**src/rtl/mips32_pkg.sv**
```systemverilog
// Shared encodings for the multi-cycle MIPS32 subset: opcodes, functs, FSM states, ALU ops.
package mips32_pkg;

    localparam logic [5:0] OP_RTYPE = 6'h00;
    localparam logic [5:0] OP_J     = 6'h02;
    localparam logic [5:0] OP_JAL   = 6'h03;
    localparam logic [5:0] OP_BEQ   = 6'h04;
    localparam logic [5:0] OP_BNE   = 6'h05;
    localparam logic [5:0] OP_ORI   = 6'h0D;
    localparam logic [5:0] OP_LUI   = 6'h0F;
    localparam logic [5:0] OP_LW    = 6'h23;
    localparam logic [5:0] OP_SW    = 6'h2B;

    localparam logic [5:0] FN_JR  = 6'h08;
    localparam logic [5:0] FN_ADD = 6'h20;
    localparam logic [5:0] FN_SUB = 6'h22;
    localparam logic [5:0] FN_AND = 6'h24;
    localparam logic [5:0] FN_OR  = 6'h25;
    localparam logic [5:0] FN_SLT = 6'h2A;

    localparam logic [31:0] HALT_WORD = 32'hFFFF_FFFF;

    typedef enum logic [2:0] {
        FETCH,
        DECODE,
        EXECUTE,
        MEM,
        WRITEBACK,
        HALT
    } state_t;

    typedef enum logic [2:0] {
        ALU_ADD,
        ALU_SUB,
        ALU_AND,
        ALU_OR,
        ALU_SLT,
        ALU_LUI
    } alu_op_t;

    function automatic logic [31:0] alu(input alu_op_t op, input logic [31:0] a, input logic [31:0] b);
        logic [31:0] res;
        res = '0;
        case (op)
            ALU_ADD: res = a + b;
            ALU_SUB: res = a - b;
            ALU_AND: res = a & b;
            ALU_OR:  res = a | b;
            ALU_SLT: res = ($signed(a) < $signed(b)) ? 32'd1 : 32'd0;
            ALU_LUI: res = {b[15:0], 16'h0000};
            default: res = '0;
        endcase
        return res;
    endfunction

endpackage

```
**src/rtl/mips32_regfile.sv**
```systemverilog
// 32x32 register file: two asynchronous read ports, one synchronous write port, $0 fixed at zero.
module mips32_regfile
    import mips32_pkg::*;
(
    input  logic        clk,
    input  logic        rst,
    input  logic [4:0]  raddr1,
    input  logic [4:0]  raddr2,
    output logic [31:0] rdata1,
    output logic [31:0] rdata2,
    input  logic        we,
    input  logic [4:0]  waddr,
    input  logic [31:0] wdata
);

    logic [31:0] regs [32];

    always_ff @(posedge clk) begin
        if (rst) begin
            for (int i = 0; i < 32; i++) begin
                regs[i] <= '0;
            end
        end else if (we && (waddr != 5'd0)) begin
            regs[waddr] <= wdata;
        end
    end

    assign rdata1 = (raddr1 == 5'd0) ? 32'd0 : regs[raddr1];
    assign rdata2 = (raddr2 == 5'd0) ? 32'd0 : regs[raddr2];

endmodule

```
**src/rtl/mips32_multicycle.sv**
```systemverilog
// Multi-cycle MIPS32 subset core; instruction and data memories attach through req/ack handshakes.
module mips32_multicycle
    import mips32_pkg::*;
#(
    parameter int PC_WIDTH    = 14,
    parameter int DADDR_WIDTH = 18,
    parameter int RESET_PC    = 0
) (
    input  logic                   clk,
    input  logic                   rst,
    output logic                   imem_req,
    output logic [PC_WIDTH-1:0]    imem_addr,
    input  logic                   imem_ack,
    input  logic [31:0]            imem_rdata,
    output logic                   dmem_req,
    output logic                   dmem_we,
    output logic [DADDR_WIDTH-1:0] dmem_addr,
    output logic [31:0]            dmem_wdata,
    input  logic                   dmem_ack,
    input  logic [31:0]            dmem_rdata,
    output logic                   halted,
    output logic                   illegal,
    output logic [PC_WIDTH-1:0]    pc_out
);

    state_t state, state_next;

    logic [PC_WIDTH-1:0] pc, pc_plus1, target;
    logic [31:0]         ir, a_reg, b_reg, alu_out, mdr;
    // Low for the first cycle after reset so a stale ack from an aborted fetch is never taken.
    logic                req_en;

    logic [5:0]  opcode, funct;
    logic [4:0]  rs, rt, rd;
    logic [31:0] sext_imm, zext_imm, op_b, alu_res;
    logic [31:0] rd1, rd2;
    logic        is_alu_r, is_jr, is_j, is_jal, is_beq, is_bne;
    logic        is_lw, is_sw, is_ori, is_lui, is_illegal, taken;
    alu_op_t     alu_op;

    logic        rf_we;
    logic [4:0]  rf_waddr;
    logic [31:0] rf_wdata;

    assign opcode   = ir[31:26];
    assign rs       = ir[25:21];
    assign rt       = ir[20:16];
    assign rd       = ir[15:11];
    assign funct    = ir[5:0];
    assign sext_imm = {{16{ir[15]}}, ir[15:0]};
    assign zext_imm = {16'h0000, ir[15:0]};
    assign pc_plus1 = pc + PC_WIDTH'(1);

    always_comb begin
        is_alu_r   = 1'b0;
        is_jr      = 1'b0;
        is_j       = 1'b0;
        is_jal     = 1'b0;
        is_beq     = 1'b0;
        is_bne     = 1'b0;
        is_lw      = 1'b0;
        is_sw      = 1'b0;
        is_ori     = 1'b0;
        is_lui     = 1'b0;
        is_illegal = 1'b0;
        alu_op     = ALU_ADD;
        case (opcode)
            OP_RTYPE: begin
                case (funct)
                    FN_ADD:  begin is_alu_r = 1'b1; alu_op = ALU_ADD; end
                    FN_SUB:  begin is_alu_r = 1'b1; alu_op = ALU_SUB; end
                    FN_AND:  begin is_alu_r = 1'b1; alu_op = ALU_AND; end
                    FN_OR:   begin is_alu_r = 1'b1; alu_op = ALU_OR;  end
                    FN_SLT:  begin is_alu_r = 1'b1; alu_op = ALU_SLT; end
                    FN_JR:   is_jr = 1'b1;
                    default: is_illegal = 1'b1;
                endcase
            end
            OP_J:    is_j   = 1'b1;
            OP_JAL:  is_jal = 1'b1;
            OP_BEQ:  is_beq = 1'b1;
            OP_BNE:  is_bne = 1'b1;
            OP_LW:   is_lw  = 1'b1;
            OP_SW:   is_sw  = 1'b1;
            OP_ORI:  begin is_ori = 1'b1; alu_op = ALU_OR;  end
            OP_LUI:  begin is_lui = 1'b1; alu_op = ALU_LUI; end
            default: is_illegal = 1'b1;
        endcase
    end

    assign op_b    = is_alu_r ? b_reg : ((is_ori || is_lui) ? zext_imm : sext_imm);
    assign alu_res = alu(alu_op, a_reg, op_b);
    assign taken   = (is_beq && (a_reg == b_reg)) || (is_bne && (a_reg != b_reg));

    mips32_regfile u_regfile (
        .clk    (clk),
        .rst    (rst),
        .raddr1 (rs),
        .raddr2 (rt),
        .rdata1 (rd1),
        .rdata2 (rd2),
        .we     (rf_we),
        .waddr  (rf_waddr),
        .wdata  (rf_wdata)
    );

    // jal links in EXECUTE so it keeps its three-cycle length; everything else writes in WRITEBACK.
    always_comb begin
        rf_we    = 1'b0;
        rf_waddr = rt;
        rf_wdata = alu_out;
        if (state == EXECUTE && is_jal) begin
            rf_we    = 1'b1;
            rf_waddr = 5'd31;
            rf_wdata = 32'(pc_plus1);
        end else if (state == WRITEBACK) begin
            rf_we = 1'b1;
            if (is_alu_r) rf_waddr = rd;
            if (is_lw)    rf_wdata = mdr;
        end
    end

    always_ff @(posedge clk) begin
        if (rst) begin
            state <= FETCH;
        end else begin
            state <= state_next;
        end
    end

    always_comb begin
        state_next = state;
        case (state)
            FETCH:     if (req_en && imem_ack) state_next = DECODE;
            DECODE:    state_next = (ir == HALT_WORD) ? HALT : EXECUTE;
            EXECUTE: begin
                if (is_lw || is_sw)      state_next = MEM;
                else if (is_alu_r || is_ori || is_lui) state_next = WRITEBACK;
                else                     state_next = FETCH;
            end
            MEM:       if (dmem_ack) state_next = is_lw ? WRITEBACK : FETCH;
            WRITEBACK: state_next = FETCH;
            HALT:      state_next = HALT;
            default:   state_next = FETCH;
        endcase
    end

    always_comb begin
        imem_req = (state == FETCH) && req_en;
        dmem_req = (state == MEM);
        dmem_we  = (state == MEM) && is_sw;
        halted   = (state == HALT);
        illegal  = (state == EXECUTE) && is_illegal;
    end

    assign imem_addr  = pc;
    assign pc_out     = pc;
    assign dmem_addr  = alu_out[DADDR_WIDTH-1:0];
    assign dmem_wdata = b_reg;

    always_ff @(posedge clk) begin
        if (rst) begin
            pc      <= PC_WIDTH'(RESET_PC);
            ir      <= '0;
            a_reg   <= '0;
            b_reg   <= '0;
            alu_out <= '0;
            mdr     <= '0;
            target  <= '0;
            req_en  <= 1'b0;
        end else begin
            req_en <= 1'b1;
            case (state)
                FETCH: begin
                    if (req_en && imem_ack) ir <= imem_rdata;
                end
                DECODE: begin
                    a_reg  <= rd1;
                    b_reg  <= rd2;
                    target <= pc_plus1 + sext_imm[PC_WIDTH-1:0];
                end
                EXECUTE: begin
                    alu_out <= alu_res;
                    if (is_jr)               pc <= a_reg[PC_WIDTH-1:0];
                    else if (is_j || is_jal) pc <= ir[PC_WIDTH-1:0];
                    else if (is_beq || is_bne) pc <= taken ? target : pc_plus1;
                    else if (is_illegal)     pc <= pc_plus1;
                end
                MEM: begin
                    if (dmem_ack) begin
                        mdr <= dmem_rdata;
                        if (is_sw) pc <= pc_plus1;
                    end
                end
                WRITEBACK: pc <= pc_plus1;
                default: ;
            endcase
        end
    end

endmodule

```
**config.mk**
```make
export PLATFORM = asap7
export DESIGN_NAME = mips32_multicycle
export DESIGN_NICKNAME = d
export VERILOG_FILES = /design/src/rtl/mips32_pkg.sv /design/src/rtl/mips32_regfile.sv /design/src/rtl/mips32_multicycle.sv
export SDC_FILE = /design/constraint.sdc
export NUM_CORES = 2
export LEC_CHECK = 0
export BUFFER_PORTS_ARGS = -buffer_cell BUFx2_ASAP7_75t_R
export CAP_MARGIN = 20
export CORE_MARGIN = 0.5
export CORE_UTILIZATION = 65
export CORNER = TC
export DETAILED_ROUTE_END_ITERATION = 12
export GPL_TIMING_DRIVEN = 0
export PLACE_DENSITY = 0.84
export RECOVER_POWER = 50
export SKIP_CTS_REPAIR_TIMING = 1
export SLEW_MARGIN = 20
export SYNTH_ARGS = -nofsm -noshare
export SYNTH_HDL_FRONTEND = slang
export SYNTH_SLANG_ARGS = --single-unit
```
**constraint.sdc**
```tcl
# times in ps, capacitances in fF
create_clock -name clk -period 1116 [get_ports clk]
set_clock_uncertainty 15 [all_clocks]
set_input_delay 167.4 -clock clk [delete_from_list [all_inputs] [get_ports clk]]
set_output_delay 167.4 -clock clk [all_outputs]
set_load 2 [all_outputs]
```
==> summary.md <==
| Metric | Value |
|---|---|
| Root Driver | `BUFx8` |
| Crit-path slowest cell | `DFFHQNx1` |
| GRT Util Overall | `0.272` |
| Post-Place Cells | `10200` |
| Most frequent cells in the layout | `OR3x1, BUFx2, DFFHQNx1` |
| Cell area after synthesis | `around 1200 um2` |
| Cts bufs inserted | `68` |
| Levels on crit path | `17` |
| Slew @ Worst Pin | `166 ps` |
| Max Clk Rate | `1.26 GHz` |
| TritonCTS clock tree | `done` |
| Die Height | `43.2 um` |
| Total power | `3.41 mW` |
| Setup crit start kind | `register` |
| Grt M4 use | `0.161` |
| Crit path max fanout | `10` |
| Initial Utilization | `0.656` |
| DP Worst Slack | `399 ps` |
| ANT cells | `0` |
| WS Path Type | `reg2reg` |
| Syn avg cell area | `0.120 um2` |
| Num Clock Sinks | `1194` |
| Wire length per cell | `around 4.3 um` |
| Post-layout util | `0.686` |
| Crit path required time | `1201 ps` |
| R2R Setup Slk | `324 ps` |
| Leakage | `1240 nW` |
| Top FF cell, synth | `DFFHQNx1` |
| Post-synth cell types | `50` |
| Fin nets | `9945` |
| Final WS setup | `324 ps` |
| Routed wire length | `~44000 um` |
| Final setup vio count | `0` |
| Largest register by flop count | `u_regfile.regs` |
| Non-filler instance count after layout | `10300` |
| GR peak layer | `M2` |
| Max reg flops | `992` |
| Post-detail-place hpwl | `35000 um` |
| Grt M2 use | `0.523` |
| DRT Pass-1 Iters | `6` |
| Worst hold path depth | `2` |
| M3 usage | `0.495` |
| First-pass GRT wire length | `between 50000 and 60000 um` |
| Largest net degree at the start of global routing | `26` |
| Die area | `around 1900 um2` |
| Syn_nets | `9726` |
| Buf+Inv Stages, Crit Path | `5` |
| Crit. End Element | `register` |
| Outcome | `finished clean` |
| Detailed-route DRC error count | `0` |
| Rows | `155` |
| H-tree depth | `3` |
| Crit-path leading delay family | `compound AO/OA/AOI/OAI gates` |
| Latest clock arrival within the worst-skew pair | `116 ps` |
| Via Count | `107000` |
| Share of layout cells above drive strength 1 | `0.325` |
| Period Utilization, post-route | `0.710` |
| Vias in the first global route | `86900` |
| Final Wtd Congestion | `0.951` |
| Vias per cell | `10.3` |
| Hold WS | `47.5 ps` |
| Die W | `43.2 um` |
| RSZ-0062 raised after global routing | `false` |
| Final TNS setup | `0 ps` |
| Final Max Tran Viols | `0` |
| Final Hold Violating Endpoints | `0` |
| I/O Pins | `151` |
| R2R depth | `17` |
| Antenna Nets Post-Route | `0` |
| Worst Hold Class | `reg2reg` |
| PortBufs | `149` |
| Synth async-reset ratio | `0` |
| Worst vdd ir | `0.00186 V` |
| Crit-path cells | `INVx1 -> AO21x1 -> BUFx2 -> AND3x1 -> BUFx2 -> BUFx2 -> AND3x1 -> AOI21x1 -> FAx1 -> INVx1 -> AO221x1 -> AO21x1 -> AO221x1 -> AO21x1 -> XNOR2x2 -> AO221x1 -> OA31x2` |
| Post-synthesis sequential area ratio | `0.301` |
| Placement Cell Area | `between 1000 and 1500 um2` |
| Mapped Cells | `slightly below 10000` |
| Clk slew on worst S/H paths | `18 ps` |
| Max cap viols | `0` |
| Power density cells | `2820 nW/um2` |
| Bufs on Longest Clock Path | `3` |
| Overflow after GRT | `0` |
| Relative slew slack | `0.480` |
| Synth warnings | `1` |
| Final instance area | `1210 um2` |
| Final min period | `792 ps` |
| CP peak stage delay | `79 ps` |
| Initial drt markers | `3902` |
| Core area | `1760 um2` |
| Area grow syn2layout | `4.50%` |
| WP data arrival | `~880 ps` |
| Most common cell after layout, fill and taps aside | `OR3x1` |
| Yosys reg bits | `between 1000 and 1500` |
[layout make-up]
cell class,instances,area [um2]
plain buffers,1122,82.9
repair buffers,149,10.9
well taps,388,11.3
flip-flops and latches,1194,348
clock inverters,17,3.03
fillers,9165,553
inverters,613,26.8
clock buffers,103,27.0
multi-input cells,6723,697
[synth_stat cells (25+ instances only)]
master	count	area (um2)
OR2x2	64	5.60
BUFx2	1063	77.5
OA31x2	51	11.2
NOR2x1	275	24.1
AND2x2	221	19.3
DFFHQNx1	1194	348
AO221x1	41	5.98
NAND2x1	955	83.5
AO21x1	524	45.8
OR3x1	1409	123
OR4x1	56	5.72
BUFx3	45	3.94
INVx1	611	26.7
AO31x2	33	7.70
XOR2x2	28	4.49
MAJx2	62	8.14
AND4x1	69	7.04
XNOR2x2	62	9.94
AND3x1	154	13.5
OA211x2	1119	131
OR5x1	25	2.92
OAI22x1	78	11.4
OA21x2	173	17.7
AOI21x1	57	6.65
OAI21x1	1161	135
[power breakdown]
part	internal (mW)	switching, mW
combinational	0.377	0.703
clock	0.519	0.489
sequential	1.30	0.0192
total	2.19	1.21
[kinds of logic (layout without fill, tap and decap cells)]
kind of cell,count (synthesis),count (layout),share of synthesized area
xor+xnor,91,91,0.0126
fa+ha+maj,68,68,0.00810
compound gates,3309,3309,0.333
buf+inv,1735,2004,0.0952
simple gates,3255,3255,0.250
flops,1194,1194,0.301
[routing by layer]
metal | routed length [um] | vias up | share of wire
M1 | - | 34500 | -
M2 | 10700 | 54600 | 0.24
M3 | 18700 | 13900 | 0.42
M4 | 9380 | 2921 | 0.21
M5 | 4520 | 505 | 0.10
M6 | 678 | 59 | 0.015
M7 | 221 | - | 0.0050
[final timing paths]
path,startpoint,endpoint
setup reg to reg,ir[2],alu_out[22]
hold / removal,u_regfile.regs[27][12],u_regfile.regs[27][12]
setup / recovery,ir[2],alu_out[22]
hold reg to reg,u_regfile.regs[27][12],u_regfile.regs[27][12]
[tightest hold or removal path: stages (launching register included)]
cell and delay (ps):
DFFHQNx1 51, OR3x1 18, OAI21x1 7
Power figures use the tool's default switching activity.
